**config.mk**
```make
export PLATFORM = ihp-sg13g2
export DESIGN_NAME = msg_buffer
export DESIGN_NICKNAME = d
export VERILOG_FILES = /design/src/rtl/msg_buffer_pkg.sv /design/src/rtl/msg_buffer_echo_fifo.sv /design/src/rtl/msg_buffer.sv
export SDC_FILE = /design/constraint.sdc
export NUM_CORES = 1
export LEC_CHECK = 0
export BUFFER_PORTS_ARGS = -buffer_cell sg13g2_buf_4
export CAP_MARGIN = 20
export CORE_UTILIZATION = 39
export DETAILED_ROUTE_END_ITERATION = 8
export PLACE_DENSITY = 0.6
export SETUP_SLACK_MARGIN = 0.02
export SLEW_MARGIN = 30
export SYNTH_ARGS = -nofsm -noshare
export SYNTH_HDL_FRONTEND = slang
export SYNTH_SLANG_ARGS = --single-unit
```
**constraint.sdc**
```tcl
create_clock -name clk_in -period 2.4 [get_ports clk_in]
set_input_delay 0.72 -clock clk_in [delete_from_list [all_inputs] [get_ports clk_in]]
set_output_delay 0.72 -clock clk_in [all_outputs]
set_load 0.02 [all_outputs]
```
**src/rtl/msg_buffer_pkg.sv**
```systemverilog
// msg_buffer_pkg: character codes and FSM encodings shared by the message buffer
package msg_buffer_pkg;
  localparam logic [7:0] CHAR_CR        = 8'h0D;
  localparam logic [7:0] CHAR_BS        = 8'h08;
  localparam logic [7:0] CHAR_ESC       = 8'h1B;
  localparam logic [7:0] CHAR_SPACE     = 8'h20;
  localparam logic [7:0] CHAR_PRINT_MIN = 8'h20;
  localparam logic [7:0] CHAR_PRINT_MAX = 8'h7E;
  typedef enum logic {IDLE, CLEAR} main_state_e;
  typedef enum logic [1:0] {E_IDLE, E_START, E_DONE} echo_state_e;
  function automatic logic is_printable(input logic [7:0] c);
    return c >= CHAR_PRINT_MIN && c <= CHAR_PRINT_MAX;
  endfunction
endpackage

```
**src/rtl/msg_buffer_echo_fifo.sv**
```systemverilog
// echo_fifo: small synchronous FIFO holding bytes waiting to be echoed
module echo_fifo #(
  parameter int W = 8,
  parameter int D = 4
) (
  input  logic         clk_in,
  input  logic         nrst,
  input  logic         push,
  input  logic         pop,
  input  logic [W-1:0] din,
  output logic         full,
  output logic         empty,
  output logic [W-1:0] head
);
  localparam int AW = $clog2(D);
  logic [W-1:0] mem_q [D];
  logic [AW-1:0] wp_q, wp_d, rp_q, rp_d;
  logic [AW:0] cnt_q, cnt_d;
  logic do_push, do_pop;
  assign empty = cnt_q == '0;
  assign full = cnt_q == (AW+1)'(D);
  assign head = mem_q[rp_q];
  assign do_pop = pop && !empty;
  assign do_push = push && (!full || do_pop);
  // pointer and occupancy bookkeeping; a simultaneous push and pop leaves the count unchanged
  always_comb begin
    wp_d = do_push ? wp_q + AW'(1) : wp_q;
    rp_d = do_pop ? rp_q + AW'(1) : rp_q;
    cnt_d = (do_push && !do_pop) ? cnt_q + (AW+1)'(1) : (!do_push && do_pop) ? cnt_q - (AW+1)'(1) : cnt_q;
  end
  // pointer/count registers
  always_ff @(posedge clk_in or negedge nrst) begin
    if (!nrst) begin
      wp_q <= '0;
      rp_q <= '0;
      cnt_q <= '0;
    end else begin
      wp_q <= wp_d;
      rp_q <= rp_d;
      cnt_q <= cnt_d;
    end
  end
  // storage needs no reset; empty gates every read
  always_ff @(posedge clk_in) begin
    if (do_push) mem_q[wp_q] <= din;
  end
endmodule

```
**src/rtl/msg_buffer.sv**
```systemverilog
// msg_buffer: 16-character line buffer with editing keys, clear sequence and UART echo
module msg_buffer
  import msg_buffer_pkg::*;
#(
  parameter bit         ECHO_EN   = 1'b1,
  parameter logic [7:0] FILL_CHAR = 8'h20
) (
  input  logic       clk_in,
  input  logic       nrst,
  input  logic       rx_valid,
  input  logic [7:0] rx_byte,
  input  logic [3:0] rd_pos,
  output logic [7:0] rd_char,
  output logic [3:0] wr_ptr,
  output logic       busy,
  output logic       rx_drop,
  output logic       tx_transmit,
  output logic [7:0] tx_byte,
  input  logic       tx_busy,
  output logic       echo_ovf
);
  main_state_e state_q, state_d;
  echo_state_e e_state_q, e_state_d;
  logic [7:0] buf_q [16];
  logic [3:0] wr_ptr_q, wr_ptr_d, idx_q, idx_d, wa;
  logic [7:0] wd, rd_char_q, tx_byte_q, tx_byte_d, head;
  logic we, acc, push, pop, full, empty;
  logic rx_drop_q, rx_drop_d, tx_transmit_q, tx_transmit_d, echo_ovf_q, echo_ovf_d;
  assign rd_char = rd_char_q;
  assign wr_ptr = wr_ptr_q;
  assign busy = state_q == CLEAR;
  assign rx_drop = rx_drop_q;
  assign tx_transmit = tx_transmit_q;
  assign tx_byte = tx_byte_q;
  assign echo_ovf = echo_ovf_q;
  assign push = ECHO_EN && acc;
  // byte decode in IDLE, sequential fill sweep in CLEAR
  always_comb begin
    state_d = state_q;
    wr_ptr_d = wr_ptr_q;
    idx_d = idx_q;
    we = 1'b0;
    wa = wr_ptr_q;
    wd = rx_byte;
    acc = 1'b0;
    rx_drop_d = 1'b0;
    if (state_q == CLEAR) begin
      we = 1'b1;
      wa = idx_q;
      wd = FILL_CHAR;
      idx_d = idx_q + 4'd1;
      state_d = idx_q == 4'd15 ? IDLE : CLEAR;
      rx_drop_d = rx_valid;
    end else if (rx_valid) begin
      if (is_printable(rx_byte)) begin
        we = 1'b1;
        wr_ptr_d = wr_ptr_q + 4'd1;
        acc = 1'b1;
      end else if (rx_byte == CHAR_CR) begin
        wr_ptr_d = 4'd0;
        acc = 1'b1;
      end else if (rx_byte == CHAR_BS) begin
        acc = 1'b1;
        if (wr_ptr_q != 4'd0) begin
          we = 1'b1;
          wa = wr_ptr_q - 4'd1;
          wd = FILL_CHAR;
          wr_ptr_d = wr_ptr_q - 4'd1;
        end
      end else if (rx_byte == CHAR_ESC) begin
        wr_ptr_d = 4'd0;
        idx_d = 4'd0;
        state_d = CLEAR;
        acc = 1'b1;
      end
    end
  end
  // echo handshake: pop and request, wait for the UART to start, then wait for it to finish
  always_comb begin
    e_state_d = e_state_q;
    pop = 1'b0;
    tx_transmit_d = 1'b0;
    tx_byte_d = tx_byte_q;
    case (e_state_q)
      E_IDLE: if (!empty && !tx_busy) begin
        pop = 1'b1;
        tx_transmit_d = 1'b1;
        tx_byte_d = head;
        e_state_d = E_START;
      end
      E_START: if (tx_busy) e_state_d = E_DONE;
      E_DONE: if (!tx_busy) e_state_d = E_IDLE;
      default: e_state_d = E_IDLE;
    endcase
    echo_ovf_d = push && full && !pop;
  end
  // control and output registers
  always_ff @(posedge clk_in or negedge nrst) begin
    if (!nrst) begin
      state_q <= IDLE;
      e_state_q <= E_IDLE;
      wr_ptr_q <= 4'd0;
      idx_q <= 4'd0;
      rd_char_q <= 8'd0;
      tx_byte_q <= 8'd0;
      tx_transmit_q <= 1'b0;
      rx_drop_q <= 1'b0;
      echo_ovf_q <= 1'b0;
    end else begin
      state_q <= state_d;
      e_state_q <= e_state_d;
      wr_ptr_q <= wr_ptr_d;
      idx_q <= idx_d;
      rd_char_q <= buf_q[rd_pos];
      tx_byte_q <= tx_byte_d;
      tx_transmit_q <= tx_transmit_d;
      rx_drop_q <= rx_drop_d;
      echo_ovf_q <= echo_ovf_d;
    end
  end
  // character store, forced to the fill value whenever reset is asserted
  always_ff @(posedge clk_in or negedge nrst) begin
    if (!nrst) begin
      for (int i = 0; i < 16; i++) buf_q[i] <= FILL_CHAR;
    end else if (we) begin
      buf_q[wa] <= wd;
    end
  end
  echo_fifo #(.W(8), .D(4)) u_fifo (
    .clk_in(clk_in),
    .nrst(nrst),
    .push(push),
    .pop(pop),
    .din(rx_byte),
    .full(full),
    .empty(empty),
    .head(head)
  );
endmodule
```
# After elaboration in Yosys (flattened, before gate mapping)

Memories as Yosys holds them, arrays and structs flattened. A register that Yosys moved wholly into a read port is not among the register bits.
Cells that the tools add are included.

Input port bits: 16
Memory bits (writable): 32
Register bits: 157
Memories: 1
Output and inout bits: 24
Logic and storage cells: 140

Multiplexer cells: 56
Bitwise logic cells: 3
Eq/ne operators: 13
Add/subtract/negate cells: 7
Reductions and logical operators: 28
Magnitude comparators: 5

Memory list:

| memory       | words | width | read ports | clocked after memory_dff | wr ports | line                       | text |
|---|---|---|---|---|---|---|---|
| u_fifo.mem_q | 4     | 8     | 1          | 1                        | 1        | msg_buffer_echo_fifo.sv:16 | `logic [W-1:0] mem_q [D];` |

Operators by type and width:

| kind                | count |
|---|---|
| $bwmux 128          | 1 |
| $mux 8              | 9 |
| $mux 4              | 15 |
| $bmux 8 s4          | 1 |
| $demux 8 s4         | 1 |
| $mux 1              | 23 |
| $eq 8x4->1 const B  | 2 |
| $ne 2x2->1 const B  | 6 |
| $ge 5x5->1 const B  | 2 |
| $not 4->5           | 2 |
| $logic_and 1x1->1   | 9 |
| $add 4x1->4 const B | 2 |
| $eq 8x5->1 const B  | 1 |
| $ge 8x6->1 const B  | 1 |
| $le 8x7->1 const B  | 1 |
| $reduce_bool 4->1   | 2 |
| $logic_not 1->1     | 7 |
| $mux 2              | 3 |
| $mux 3              | 2 |
| $pmux 2 s3          | 1 |
| $reduce_and 3->1    | 2 |
| $reduce_bool 2->1   | 3 |
| $lt 5x1->1 const B  | 1 |
| $reduce_and 5->1    | 1 |
| other kinds (13)    | 14 |

# Logic depth before layout (Yosys ltp)

Gate-level depths: netlist of the first run.

Depth in word-level cells: 13
Depth in mapped cells: 10
Depth with buffers taken out: 6

# Cells and area by module

Synthesis of the first run repeated with hierarchy kept, for this count alone.

Cell total of the unflattened synthesis: 664
Area, all modules: 17138.6 sq um

Modules (own cells, without submodules):

| module     | times used | seq. area each (sq um) | area an instance (sq um) | cells each |
|---|---|---|---|---|
| msg_buffer | 1          | 7740.2                 | 13754.8                  | 536 |
| echo_fifo  | 1          | 1910.6                 | 3383.8                   | 128 |

# Least setup slack after synthesis of the first run

No wires, ideal clock.

Path type: in2reg
Start point: input rx_byte[4]
End point: register buf_q[80] (netlist name)
Arrival time: 1.980 ns
Library setup time: 0.118 ns
Path buffers: 3
Data required time: 2.282 ns
Stages on the path: 9
Slack: 0.303 ns
Cells stage by stage: buf_8 > nor4_2 > and4_1 > buf_2 > mux2_1 > nor3_1 > nand2_1 > buf_2 > mux2_1

Cells in the longest elaborated chain, start to end: 12
Elaborated cells between the ends (all ways): 27
Classes of those cells: order compare (4); eq/ne (2); mux (18); bitwise (1); reduce/logical (2)

RTL lines:

| what                                                | line              | text |
|---|---|---|
| start: declaration                                  | msg_buffer.sv:11  | `input logic [7:0] rx_byte,` |
| branches (longest 12 deep; another with $ge 8x6->1) | n/a               |  |
| end signal: indexed assignment                      | msg_buffer.sv:126 | `buf_q[wa] <= wd;` |
| end: declaration                                    | msg_buffer.sv:24  | `logic [7:0] buf_q [16];` |

Several ways; the timed one is not identified.
A chain may end at the register's enable or synchronous reset.

# Worst setup path in the final report of the first run

Start point: input rx_byte[4]
End point: register buf_q[124] (netlist name)

Same word-level chain as after synthesis.

==> qor_table.md, run 1 <==
| Metric | This run |
|:---|:---|
| Later-pin clock latency in the skew report | 0.37 ns |
| Fraction of synthesized area in multiplexers | 27.2% |
| Layout cell share with drive strength beyond 1 | 14.7% |
| Wire length of the first global-routing pass | 45400 µm |
| Core Area | 0.0422 mm² |
| Weighted congestion reported at the end of routability-driven placement | 0.473 |
| Max-slew headroom at the worst pin | 84.4% |
| Total gr overflow | 0 |
| Total number of H-tree levels | 5 |
| Routed wire length | 29300 µm |
| Maximum number of pins on one net before global-route repair | 17 |
| Number of vias in the routed layout | 5612 |
| Post-synth cell types | 33 |
| Simple logic cell fraction of the synthesized area | 7.16% |
| Number of top-level design ports | 40 |
| Critical Setup Path Class | in -> reg |
| Cell type with the highest aggregate area in the netlist | sg13g2_dfrbpq_1 |
| Worst-margin pin slew | 0.392 ns |
| Result of the run | complete, but fails checks |
| Highest ir drop seen on vdd | 0.00298 V |
| Post-synthesis to final-layout area growth | 14.2% |
| Share of the synthesized netlist area taken by xor and xnor gates | 0.864% |
| Clock-pin slew on the worst setup and hold paths | 0.03 ns |
| Max frequency | 499 MHz |
| Clock buffers created by TritonCTS | 49 |
| Share of the clock period used by the worst path | 83.4% |
| Area share of the largest cell type after synthesis | 57.4% |
| Leakage | 1590 nW |
| Die Y | 243 µm |
| Antenna violations before repair | 0 |
| Setup repair bufs after CTS | 0 |
| Drt pass-1 iters | 4 |
| Post-DP HPWL | 21900 µm |
| Critical path's largest stage delay | 0.25 ns |
| Count of hold-fix buffers inserted at cts | 0 |
| Die ar. | 0.0588 mm² |
| Chain of cells forming the critical path | buf_4, nor4_2, nand4_1, a221oi_1, a21o_2, nand3_1, buf_1, mux2_1 |
| Crit path launch type | primary input |
| Most used flip-flop cell after synthesis | sg13g2_dfrbpq_1 |
| Final Hold Fails | 0 |
| Routed vias/inst | 6.93 |
| Post-Synthesis Cell Area | 0.0168 mm² |
| Minimum setup slack after placement | 0.0237 ns |
| I/O Buffers | 39 |
| Number of pins with negative max-slew slack in the final report | 0 |
| Critical path capture point type | register |
| Setup_tns | 0 ns |
| Max Clock Skew | 0.00892 ns |
| Maximum root-to-sink buffer count | 3 |
| Synth warnings | 1 |
| # clock sinks | 197 |
| Mean instance size in the synthesized netlist | 25.3 µm² |
| Combinational family with the most area after synthesis | multiplexers |
| Violation count after the first detailed-routing iteration | 253 |
| Max stage delay cell, worst path | sg13g2_nand4_1 |
| Part of the Yosys area used for sequential elements | 57.4% |
| Layout net count | 823 |
| Starting Density | 39.8% |
| Most common cell after layout, fill and taps aside | sg13g2_dfrbpq_1 |
| RSZ-0062 raised after global routing | no |
| Data arrival time of the worst path | 2.25 ns |
| Clk Tree Root Cell | sg13g2_buf_8 |
| Clock tree from TritonCTS | done |
| Metal4 wirelength from detailed routing | 580 µm |
| Antenna Violating Nets Remaining | 0 |
| Inserted Diodes | 0 |
| Vias in the first global route | 6202 |
| Main area contributors after synthesis | sg13g2_dfrbpq_1, sg13g2_mux2_1, sg13g2_mux4_1, sg13g2_buf_1, sg13g2_and2_1 |
| Die boundary width | 243 µm |
| Count of state elements after synthesis | 197 |
| Shortest clock period the worst path allows after layout | 2.00 ns |
| WL Metal2 | 15800 µm |
| Number of max-cap violations | 0 |
| Inserted tap cell count | 0 |
| Hold Crit Class | reg -> reg |
| Setup Viol. Count Final | 0 |
| Maximum net fanout on the critical path | 8 |
| Site Rows | 54 |
| Fraction of the mapped netlist area in compound gates | 2.85% |
| Ratio of total power to cell area | 591 mW/mm² |
| DRC violation count after routing | 0 |
| Commonest cells after routing, fill and taps aside | sg13g2_dfrbpq_1, sg13g2_mux2_1, sg13g2_buf_1 |
| Post-synthesis instance total | 665 |
| Pins over their fanout limit | 1 |
| Violations in the final reports | fanout limit |
| Setup slack after layout | 0.397 ns |
| Required time reported for the critical path endpoint | 2.65 ns |
| Combined global-route utilization of all metal layers | 6.76% |
| Sum of Metal3 wire segment lengths after detailed routing | 13000 µm |
| Drt wl/cell | 36.2 µm |
| PostCTS Resize Cnt | 0 |
## per-layer routing
metal	vias to the layer above	GRT usage (%)	part of all wire, %
Metal1	2849	-	-
Metal2	2667	16.6	54
Metal3	96	10.9	44
Metal5	-	0	0
Metal4	0	0.104	2.0
## report_power, final
part / switching, mW / internal [mW]
clock network: 1.01 / 1.98
logic: 0.775 / 1.19
registers: 0.420 / 5.96
total: 2.20 / 9.13
## path summary, 6_finish.rpt
path,cells past startpoint,endpoint,start,slack (ns)
min in group asynchronous,2,buf_q[104],nrst,0.74
setup reg to reg,9,buf_q[76],busy,0.54
hold reg to reg,1,u_fifo.mem_q[1][7],u_fifo.mem_q[1][7],0.27
hold / removal,1,u_fifo.mem_q[1][7],u_fifo.mem_q[1][7],0.27
max in group asynchronous,4,buf_q[19],nrst,1.23
setup / recovery,8,buf_q[124],rx_byte[4],0.40
## layout make-up
class | instances | area (µm²)
clock buffers | 49 | 1500
fillers | 2297 | 23100
clock inverters | 5 | 27.2
repair buffers | 131 | 1290
inverters | 14 | 76.2
multi-input cells | 382 | 6400
tie cells | 32 | 232
flip-flops and latches | 197 | 9650
## Yosys cell counts, types with 5 or more instances
cell / count
sg13g2_mux2_1: 151
sg13g2_nand3_1: 14
sg13g2_nor2b_1: 11
sg13g2_nor2_1: 14
sg13g2_and2_1: 31
sg13g2_o21ai_1: 10
sg13g2_nor3_1: 10
sg13g2_buf_2: 18
sg13g2_a21oi_1: 9
sg13g2_nand2b_1: 5
sg13g2_xor2_1: 6
sg13g2_a22oi_1: 8
sg13g2_a221oi_1: 8
sg13g2_mux4_1: 48
sg13g2_nand2_1: 20
sg13g2_dfrbpq_1: 197
sg13g2_buf_4: 10
sg13g2_buf_1: 40
sg13g2_a21o_1: 7
sg13g2_inv_1: 14
## stage by stage
| stage | util, % | instance area (µm²) | std cells | total power [mW] | hold WS (ns) |
|---|---|---|---|---|---|
| floorplan | - | 17000 | 696 | 7.76 | 0.254 |
| global placement | 41.8 | 17600 | 756 | 8.33 | 0.263 |
| detailed placement | 41.8 | 17600 | 756 | 8.40 | 0.266 |
| CTS | 45.4 | 19200 | 810 | 11.4 | 0.273 |
| global route | 45.4 | 19200 | 810 | 11.8 | 0.280 |
| finish | 45.4 | 19200 | 810 | 11.3 | 0.270 |
## worst max-delay path, delay by kind of cell
family / cells / cell delay, ns
AND/OR/NAND/NOR: 3 / 0.55
AO/OA/AOI/OAI: 2 / 0.47
buffers and inverters: 2 / 0.32
multiplexers: 1 / 0.19
## sequential cells by signal, indices dropped and copies added (netlist names)
| signal | cells |
|---|---|
| e_state_q | 2 |
| buf_q | 128 |
| tx_transmit | 1 |
| rd_char | 8 |
| idx_q | 4 |
| wr_ptr | 4 |
| busy | 1 |
| u_fifo.cnt_q | 3 |
| u_fifo.wp_q | 2 |
| tx_byte | 8 |
| echo_ovf | 1 |
| rx_drop | 1 |
| u_fifo.rp_q | 2 |
| u_fifo.mem_q | 32 |
## cell families after synthesis
| group | Yosys count |
|---|---|
| mux | 199 |
| flops | 197 |
| simple gates | 130 |
| buf+inv | 85 |
| compound gates | 43 |
| xor+xnor | 10 |
| other cells | 1 |
Power figures use the tool's default switching activity.
==> run 2: changes to the inputs <==
==> constraint.sdc (replaced) <==
create_clock -name clk_in -period 2 [get_ports clk_in]
set_input_delay 0.6 -clock clk_in [delete_from_list [all_inputs] [get_ports clk_in]]
set_output_delay 0.6 -clock clk_in [all_outputs]
set_load 0.02 [all_outputs]
==> run 2 against run 1 <==
The flow still finishes with violations (fanout limit). Design area up 2.3%. Flip-flop and latch count unchanged. Highest routed layer is now Metal5. Final cell count up 3.3%. Sequential share of layout area shrank 1.1 points.
==> qor_table.md, run 2 (synthesis gave the netlist of run 1 again) <==
| Metric | This run | vs previous |
|:---|:---|:---|
| Number of vias in the routed layout | 5573 | -0.69% |
| Weighted congestion reported at the end of routability-driven placement | 0.473 | about the same |
| DRC violation count after routing | 0 | unchanged |
| Combined global-route utilization of all metal layers | 6.76% | about the same |
| Max frequency | 574 MHz |  |
| Routed wire length | 29300 µm | +0.15% |
| PostCTS Resize Cnt | 0 | unchanged |
| Register area | 0.00965 mm² | unchanged |
| Maximum number of pins on one net before global-route repair | 17 | unchanged |
| Violations in the final reports | fanout limit |  |
| Inserted Diodes | 0 | unchanged |
| Antenna Violating Nets Remaining | 0 | unchanged |
| Ratio of total power to cell area | 697 mW/mm² | +18% |
| GR Metal3 Demand/Resource | 10.9% | -0.012 points |
| Chain of cells forming the critical path | buf_4, nor4_2, and3_1, a221oi_1, buf_1, nor3_1, buf_2, nand2_1, buf_8, mux2_1 |  |
| Die boundary width | 243 µm | unchanged |
| Cell class contributing the biggest share of worst-path delay | simple AND/OR/NAND/NOR gates |  |
| Layout cell share with drive strength beyond 1 | 15.8% | +1.1 points |
| Drt wl/cell | 35.1 µm | -3.1% |
| Critical path's largest stage delay | 0.25 ns | about the same |
| # clock sinks | 197 | unchanged |
| Worst Hold Path Cells | 1 | unchanged |
| Final Hold Fails | 0 | unchanged |
| Slack of the worst reg-to-reg path | 0.30 ns | -0.24 ns |
| Switching share of total power | 19.5% | +0.060 points |
| GR Metal4 Demand/Resource | 0% | -0.10 points |
| Data arrival time of the worst path | 1.99 ns | -0.26 ns |
| Crit Reg-Reg Endpoint | buf_q[16] |  |
| Routed vias/inst | 6.66 | -3.9% |
| WL Metal2 | 16100 µm | +2.0% |
| Flip-flop count of the largest register after layout | 128 | unchanged |
| Leakage | 1570 nW | -1.4% |
| Total gr overflow | 0 | unchanged |
| Reported net switching power | 2.66 mW | +21% |
| Clk Tree Root Cell | sg13g2_buf_8 |  |
| Post-route insts no fill | 837 | +3.3% |
| Number of pins with negative max-slew slack in the final report | 0 | unchanged |
| Dpl cells | 783 | +3.6% |
| Wire length of the first global-routing pass | 45400 µm | -0.11% |
| Setup repair bufs after CTS | 0 | unchanged |
| Register bank with the most flops | buf_q |  |
| Site Rows | 54 | unchanged |
| Max Clock Skew | 0.00561 ns | -0.00331 ns |
| Clock tree from TritonCTS | done |  |
| Post-synthesis to final-layout area growth | 16.7% |  |
| Share of the clock period used by the worst path | 87.0% |  |
| Max-slew headroom at the worst pin | 83.9% | -0.43 points |
| Top Registers | buf_q x128, u_fifo.mem_q x32 |  |
| Comb pwr share | 17.7% | +0.3 points |
| Required time reported for the critical path endpoint | 2.25 ns | -0.40 ns |
| Top Usage Layer GRT | Metal2 |  |
| FF-to-FF path depth | 8 | -1 |
| Worst-margin pin slew | 0.403 ns | +0.0108 ns |
| Highest ir drop seen on vdd | 0.00628 V | +110% |
| Post-DP HPWL | 21900 µm | about the same |
| Sum of Metal3 wire segment lengths after detailed routing | 12900 µm | about the same |
| Maximum net fanout on the critical path | 8 | unchanged |
| RSZ-0062 raised after global routing | no |  |
| Starting Density | 39.8% | unchanged |
| Critical Setup Path Class | in -> reg |  |
| Core Area | 0.0422 mm² | unchanged |
| Count of hold-fix buffers inserted at cts | 0 | unchanged |
| Setup_tns | 0 ns | unchanged |
| Minimum setup slack after placement | -0.119 ns | -0.143 ns |
| Max stage delay cell, worst path | sg13g2_and3_1 |  |
| Later-pin clock latency in the skew report | 0.37 ns | about the same |
| Commonest cells after routing, fill and taps aside | sg13g2_dfrbpq_1, sg13g2_mux2_1, sg13g2_buf_1 |  |
| Drt pass-1 iters | 6 | +2 |
| Number of top-level design ports | 40 | unchanged |
| Clock-pin slew on the worst setup and hold paths | 0.03 ns | about the same |
| Die Y | 243 µm | unchanged |
| Final-layout fill cell count | 2294 | -0.13% |
| P_int | 11.0 mW | +21% |
| Number of max-cap violations | 0 | unchanged |
| Setup Viol. Count Final | 0 | unchanged |
| Part of the power in the clock network | 26.2% | -0.2 points |
| Start point of the worst hold path | buf_q[79] |  |
| Total number of H-tree levels | 5 | unchanged |
| Metal2 demand-to-capacity share in global routing | 16.7% | +0.096 points |
| Antenna violations before repair | 0 | unchanged |
| Maximum root-to-sink buffer count | 3 | unchanged |
| Sequential share of power | 56.1% | -0.2 points |
| Layout net count | 850 | +3.3% |
| Shortest clock period the worst path allows after layout | 1.74 ns |  |
| Clock buffers created by TritonCTS | 49 | unchanged |
| I/O Buffers | 39 | unchanged |
| Crit path from | rx_byte[4] |  |
| RR Startpoint | wr_ptr[1] |  |
| Hold Path End | buf_q[79] |  |
| Most common cell after layout, fill and taps aside | sg13g2_dfrbpq_1 |  |
| Violation count after the first detailed-routing iteration | 303 | +20% |
| Total power draw | 13.7 mW | +21% |
| Critical path capture point type | register |  |
| Vias in the first global route | 6337 | +2.2% |
| Setup slack after layout | 0.259 ns | -0.138 ns |
| Combined area of the multi-input logic cells | 0.00640 mm² | unchanged |
| Die ar. | 0.0588 mm² | unchanged |
| Hold Crit Class | reg -> reg |  |
| Inserted tap cell count | 0 | unchanged |
| Worst path buffer plus inverter count | 4 | +2 |
| Crit path launch type | primary input |  |
| Pins over their fanout limit | 1 | unchanged |
| Metal4 wirelength from detailed routing | 284 µm | -51% |
| Result of the run | complete, but fails checks |  |
-- run 2: per-layer routing --
| metal | vias up | part of all wire, % |
|---|---|---|
| Metal3 | 58 | 44 |
| Metal5 | - | 0.11 |
| Metal2 | 2591 | 55 |
| Metal4 | 2 | 0.97 |
| Metal1 | 2922 | - |
-- run 2: power by group through the flow --
stage / sequential [mW] / clock [mW] / combinational (mW)
after CTS: 7.68 / 3.63 / 2.44
after global placement: 7.66 / 0 / 2.38
after floorplan: 7.56 / 0 / 1.76
final: 7.67 / 3.59 / 2.42
after detailed placement: 7.72 / 0 / 2.42
after global routing: 7.77 / 3.80 / 2.61
-- run 2: worst max path at each step --
| stage | cells past startpoint | endpoint | slack (ns) |
|---|---|---|---|
| 2_1_floorplan | 9 | buf_q[80] | 0.02 |
| 3_3_place_gp | 9 | buf_q[6] | -0.06 |
| 3_5_place_dp | 10 | buf_q[16] | -0.12 |
| 4_1_cts | 9 | buf_q[16] | 0.27 |
| 5_1_grt | 10 | buf_q[19] | 0.14 |
| 6_report | 10 | buf_q[83] | 0.26 |
-- run 2: final cells by class --
type,count,area share [%]
clock buffers,49,7.67
clock inverters,5,0.139
inverters,14,0.389
multi-input cells,382,32.6
flip-flops and latches,197,49.2
tie cells,32,1.18
repair buffers,158,8.80
-- run 2: stage by stage --
| stage | hold WS (ns) | area, µm² | util (%) |
|---|---|---|---|
| final | 0.271 | 19600 | 46.4 |
| after global routing | 0.281 | 19600 | 46.4 |
| after CTS | 0.274 | 19600 | 46.4 |
| after detailed placement | 0.266 | 18100 | 42.8 |
| after global placement | 0.263 | 18100 | 42.8 |
| after floorplan | 0.254 | 17000 | - |
==> run 3: changes to the inputs <==
--- a/config.mk
+++ b/config.mk
@@ -10,7 +10,7 @@
 export CORE_UTILIZATION = 39
 export DETAILED_ROUTE_END_ITERATION = 8
 export PLACE_DENSITY = 0.6
-export SETUP_SLACK_MARGIN = 0.02
+export SETUP_SLACK_MARGIN = 0.5
 export SLEW_MARGIN = 30
 export SYNTH_ARGS = -nofsm -noshare
 export SYNTH_HDL_FRONTEND = slang
==> run 3 against run 2 <==
Clock skew is 0.00081 ns higher. Register-to-register slack better by 0.15 ns. Clock power about the same. Final cell count up 1.9%. First-iteration DRC count down 18%. Utilization up 0.98 points. Worst setup slack gained 0.051 ns. Count of clock-buffer cells in the layout stayed put. Flip-flop and latch count unchanged. Sequential power about the same. Hold slack better by 0.0036 ns. Highest routed layer unchanged. The flow still finishes with violations (fanout limit). Non-clock buffer count up 16.
==> qor_table.md, run 3 (synthesis gave the netlist of run 1 again) <==
| Metric | This run | vs previous |
|:---|:---|:---|
| Routed wire length | 29900 µm | +2.0% |
| Vias in the first global route | 6378 | +0.65% |
| # clock sinks | 197 | unchanged |
| Start point of the worst hold path | buf_q[7] |  |
| DRC violation count after routing | 0 | unchanged |
| Worst Hold Path Cells | 1 | unchanged |
| Count of hold-fix buffers inserted at cts | 0 | unchanged |
| Violation count after the first detailed-routing iteration | 248 | -18% |
| Crit path launch type | primary input |  |
| Starting Density | 39.8% | unchanged |
| Clock tree from TritonCTS | done |  |
| Antenna Violating Nets Remaining | 0 | unchanged |
| Clock buffers created by TritonCTS | 49 | unchanged |
| Number of vias in the routed layout | 5780 | +3.7% |
| Routed vias/inst | 6.78 | +1.8% |
| Clock-pin slew on the worst setup and hold paths | 0.03 ns | about the same |
| Total non-filler cell area in the finished layout | 0.0200 mm² | +2.1% |
| WL Metal2 | 15900 µm | -0.99% |
| Worst path buffer plus inverter count | 5 | +1 |
| Data arrival time of the worst path | 1.94 ns | -0.05 ns |
| Die Y | 243 µm | unchanged |
| GR Metal3 Demand/Resource | 11.5% | +0.60 points |
| Drt wl/cell | 35.1 µm | about the same |
| RR Startpoint | busy |  |
| Shortest clock period the worst path allows after layout | 1.69 ns | -0.0513 ns |
| Number of max-cap violations | 0 | unchanged |
| Inserted tap cell count | 0 | unchanged |
| Layout cell share with drive strength beyond 1 | 20.8% | +5.0 points |
| Maximum net fanout on the critical path | 8 | unchanged |
| Maximum number of pins on one net before global-route repair | 17 | unchanged |
| Highest ir drop seen on vdd | 0.00984 V | +57% |
| Post-synthesis to final-layout area growth | 19.2% |  |
| Weighted congestion reported at the end of routability-driven placement | 0.468 | -1.1% |
| Max-slew headroom at the worst pin | 79.5% | -4.4 points |
| Critical path capture point type | register |  |
| Switching share of total power | 19.3% | -0.16 points |
| Part of the power in the clock network | 26.0% | -0.2 points |
| FF-to-FF path depth | 9 | +1 |
| Top Registers | buf_q x128, u_fifo.mem_q x32 |  |
| Sum of Metal3 wire segment lengths after detailed routing | 13600 µm | +5.3% |
| Most common cell after layout, fill and taps aside | sg13g2_dfrbpq_1 |  |
| Max Clock Skew | 0.00642 ns | +0.000805 ns |
| Maximum root-to-sink buffer count | 3 | unchanged |
| P_int | 11.1 mW | +0.73% |
| Comb pwr share | 18.3% | +0.6 points |
| Critical path's largest stage delay | 0.21 ns | -0.04 ns |
| Total gr overflow | 0 | unchanged |
| Later-pin clock latency in the skew report | 0.37 ns | about the same |
| Required time reported for the critical path endpoint | 2.25 ns | about the same |
| GR Metal4 Demand/Resource | 0% | unchanged |
| RSZ-0062 raised after global routing | yes |  |
| Number of top-level design ports | 40 | unchanged |
| Violations in the final reports | fanout limit |  |
| Metal2 demand-to-capacity share in global routing | 16.5% | -0.22 points |
| Worst-margin pin slew | 0.514 ns | +0.111 ns |
| Sequential share of power | 55.7% | -0.4 points |
| Result of the run | complete, but fails checks |  |
| Hold Path End | buf_q[7] |  |
| Layout net count | 866 | +1.9% |
| Max stage delay cell, worst path | sg13g2_and4_2 |  |
| Ratio of total power to cell area | 686 mW/mm² | -1.5% |
| Commonest cells after routing, fill and taps aside | sg13g2_dfrbpq_1, sg13g2_mux2_1, sg13g2_buf_1 |  |
| Post-DP HPWL | 21300 µm | -2.6% |
| Reported net switching power | 2.65 mW | -0.29% |
| Register bank with the most flops | buf_q |  |
| Crit path from | rx_byte[2] |  |
| Flip-flop count of the largest register after layout | 128 | unchanged |
| Dpl cell area | 0.0181 mm² | +0.37% |
| Pins over their fanout limit | 1 | unchanged |
| Clk Tree Root Cell | sg13g2_buf_8 |  |
| Share of the clock period used by the worst path | 84.5% | -2.6 points |
| Crit Reg-Reg Endpoint | buf_q[41] |  |
| Chain of cells forming the critical path | buf_16, nor4_2, buf_1, and4_2, buf_1, a21oi_2, o21ai_1, buf_2, nand3_1, buf_8, mux2_1 |  |
| Max frequency | 592 MHz | +3.0% |
| Hold Crit Class | reg -> reg |  |
| Wire length of the first global-routing pass | 46200 µm | +1.9% |
| Inserted Diodes | 0 | unchanged |
| I/O Buffers | 39 | unchanged |
| Critical Setup Path Class | in -> reg |  |
| Total number of H-tree levels | 5 | unchanged |
| Die ar. | 0.0588 mm² | unchanged |
| Total power draw | 13.7 mW | +0.53% |
| Number of pins with negative max-slew slack in the final report | 0 | unchanged |
| Drt pass-1 iters | 4 | -2 |
| Setup Viol. Count Final | 0 | unchanged |
| Final Hold Fails | 0 | unchanged |
| Top Usage Layer GRT | Metal2 |  |
| Combined global-route utilization of all metal layers | 6.87% | +0.11 points |
| Core Area | 0.0422 mm² | unchanged |
| Metal4 wirelength from detailed routing | 379 µm | +33% |
| Most used cell, CP | sg13g2_buf_1 |  |
| Site Rows | 54 | unchanged |
| Leakage | 1550 nW | -1.1% |
| Antenna violations before repair | 0 | unchanged |
| Slack of the worst reg-to-reg path | 0.45 ns | +0.15 ns |
| Cell class contributing the biggest share of worst-path delay | buffers and inverters |  |
| Die boundary width | 243 µm | unchanged |
## run 3: what timing repair did
action	in CTS	in global routing
pin swaps	12	16
gates cloned	0	0
setup endpoints to repair	168	167
setup buffers	8	10
endpoints found under the hold margin	0	0
gates resized for setup	21	17
## run 3: final cells by class
type                    count  area [µm²]
flip-flops and latches    197        9660
clock buffers              49        1500
inverters                  14        76.2
multi-input cells         382        6490
clock inverters             5        27.2
fillers                  2265       22200
repair buffers            174        2040
tie cells                  32         232
## run 3: power groups by stage
| stage | Combinational [mW] | Clock (mW) | Sequential (mW) |
|---|---|---|---|
| 2_1_floorplan | 1.79 | 0 | 7.56 |
| 3_3_place_gp | 2.39 | 0 | 7.66 |
| 6_report | 2.52 | 3.57 | 7.66 |
| 3_5_place_dp | 2.43 | 0 | 7.71 |
| 4_1_cts | 2.48 | 3.61 | 7.66 |
| 5_1_grt | 2.73 | 3.79 | 7.76 |
## run 3: worst max-delay path by stage
stage / to / cells after the start
4_1_cts: buf_q[54] / 10
5_1_grt: buf_q[109] / 11
3_5_place_dp: buf_q[84] / 9
2_1_floorplan: buf_q[72] / 9
3_3_place_gp: buf_q[86] / 9
6_report: buf_q[107] / 11
## run 3: metal layers
layer   up-vias  part of all wire (%)
Metal4        2                   1.3
Metal1     2957                     -
Metal5        -                0.0067
Metal3       84                    46
Metal2     2737                    53
## run 3: metrics by stage
stage                     hold WS [ns]  utilization, %  TNS [ns]  worst slack, ns  instances
after detailed placement         0.266            43.0     -2.74          -0.0809        781
final                            0.275            47.4         0            0.310        853
after global placement           0.264            43.0     -1.18          -0.0476        781
after floorplan                  0.254               -         0           0.0321        696
after CTS                        0.278            47.1         0            0.359        843
after global routing             0.286            47.4         0            0.221        853
## run 3: worst reg2reg max path, stage by stage, from the launching register on
cell             delay [ns]
sg13g2_dfrbpq_2        0.21
sg13g2_buf_2           0.13
sg13g2_nor2b_2         0.06
sg13g2_buf_2           0.11
sg13g2_and2_1          0.12
sg13g2_a21oi_1         0.07
sg13g2_a221oi_1        0.22
sg13g2_nand3_1         0.21
sg13g2_buf_8           0.15
sg13g2_mux2_1          0.15
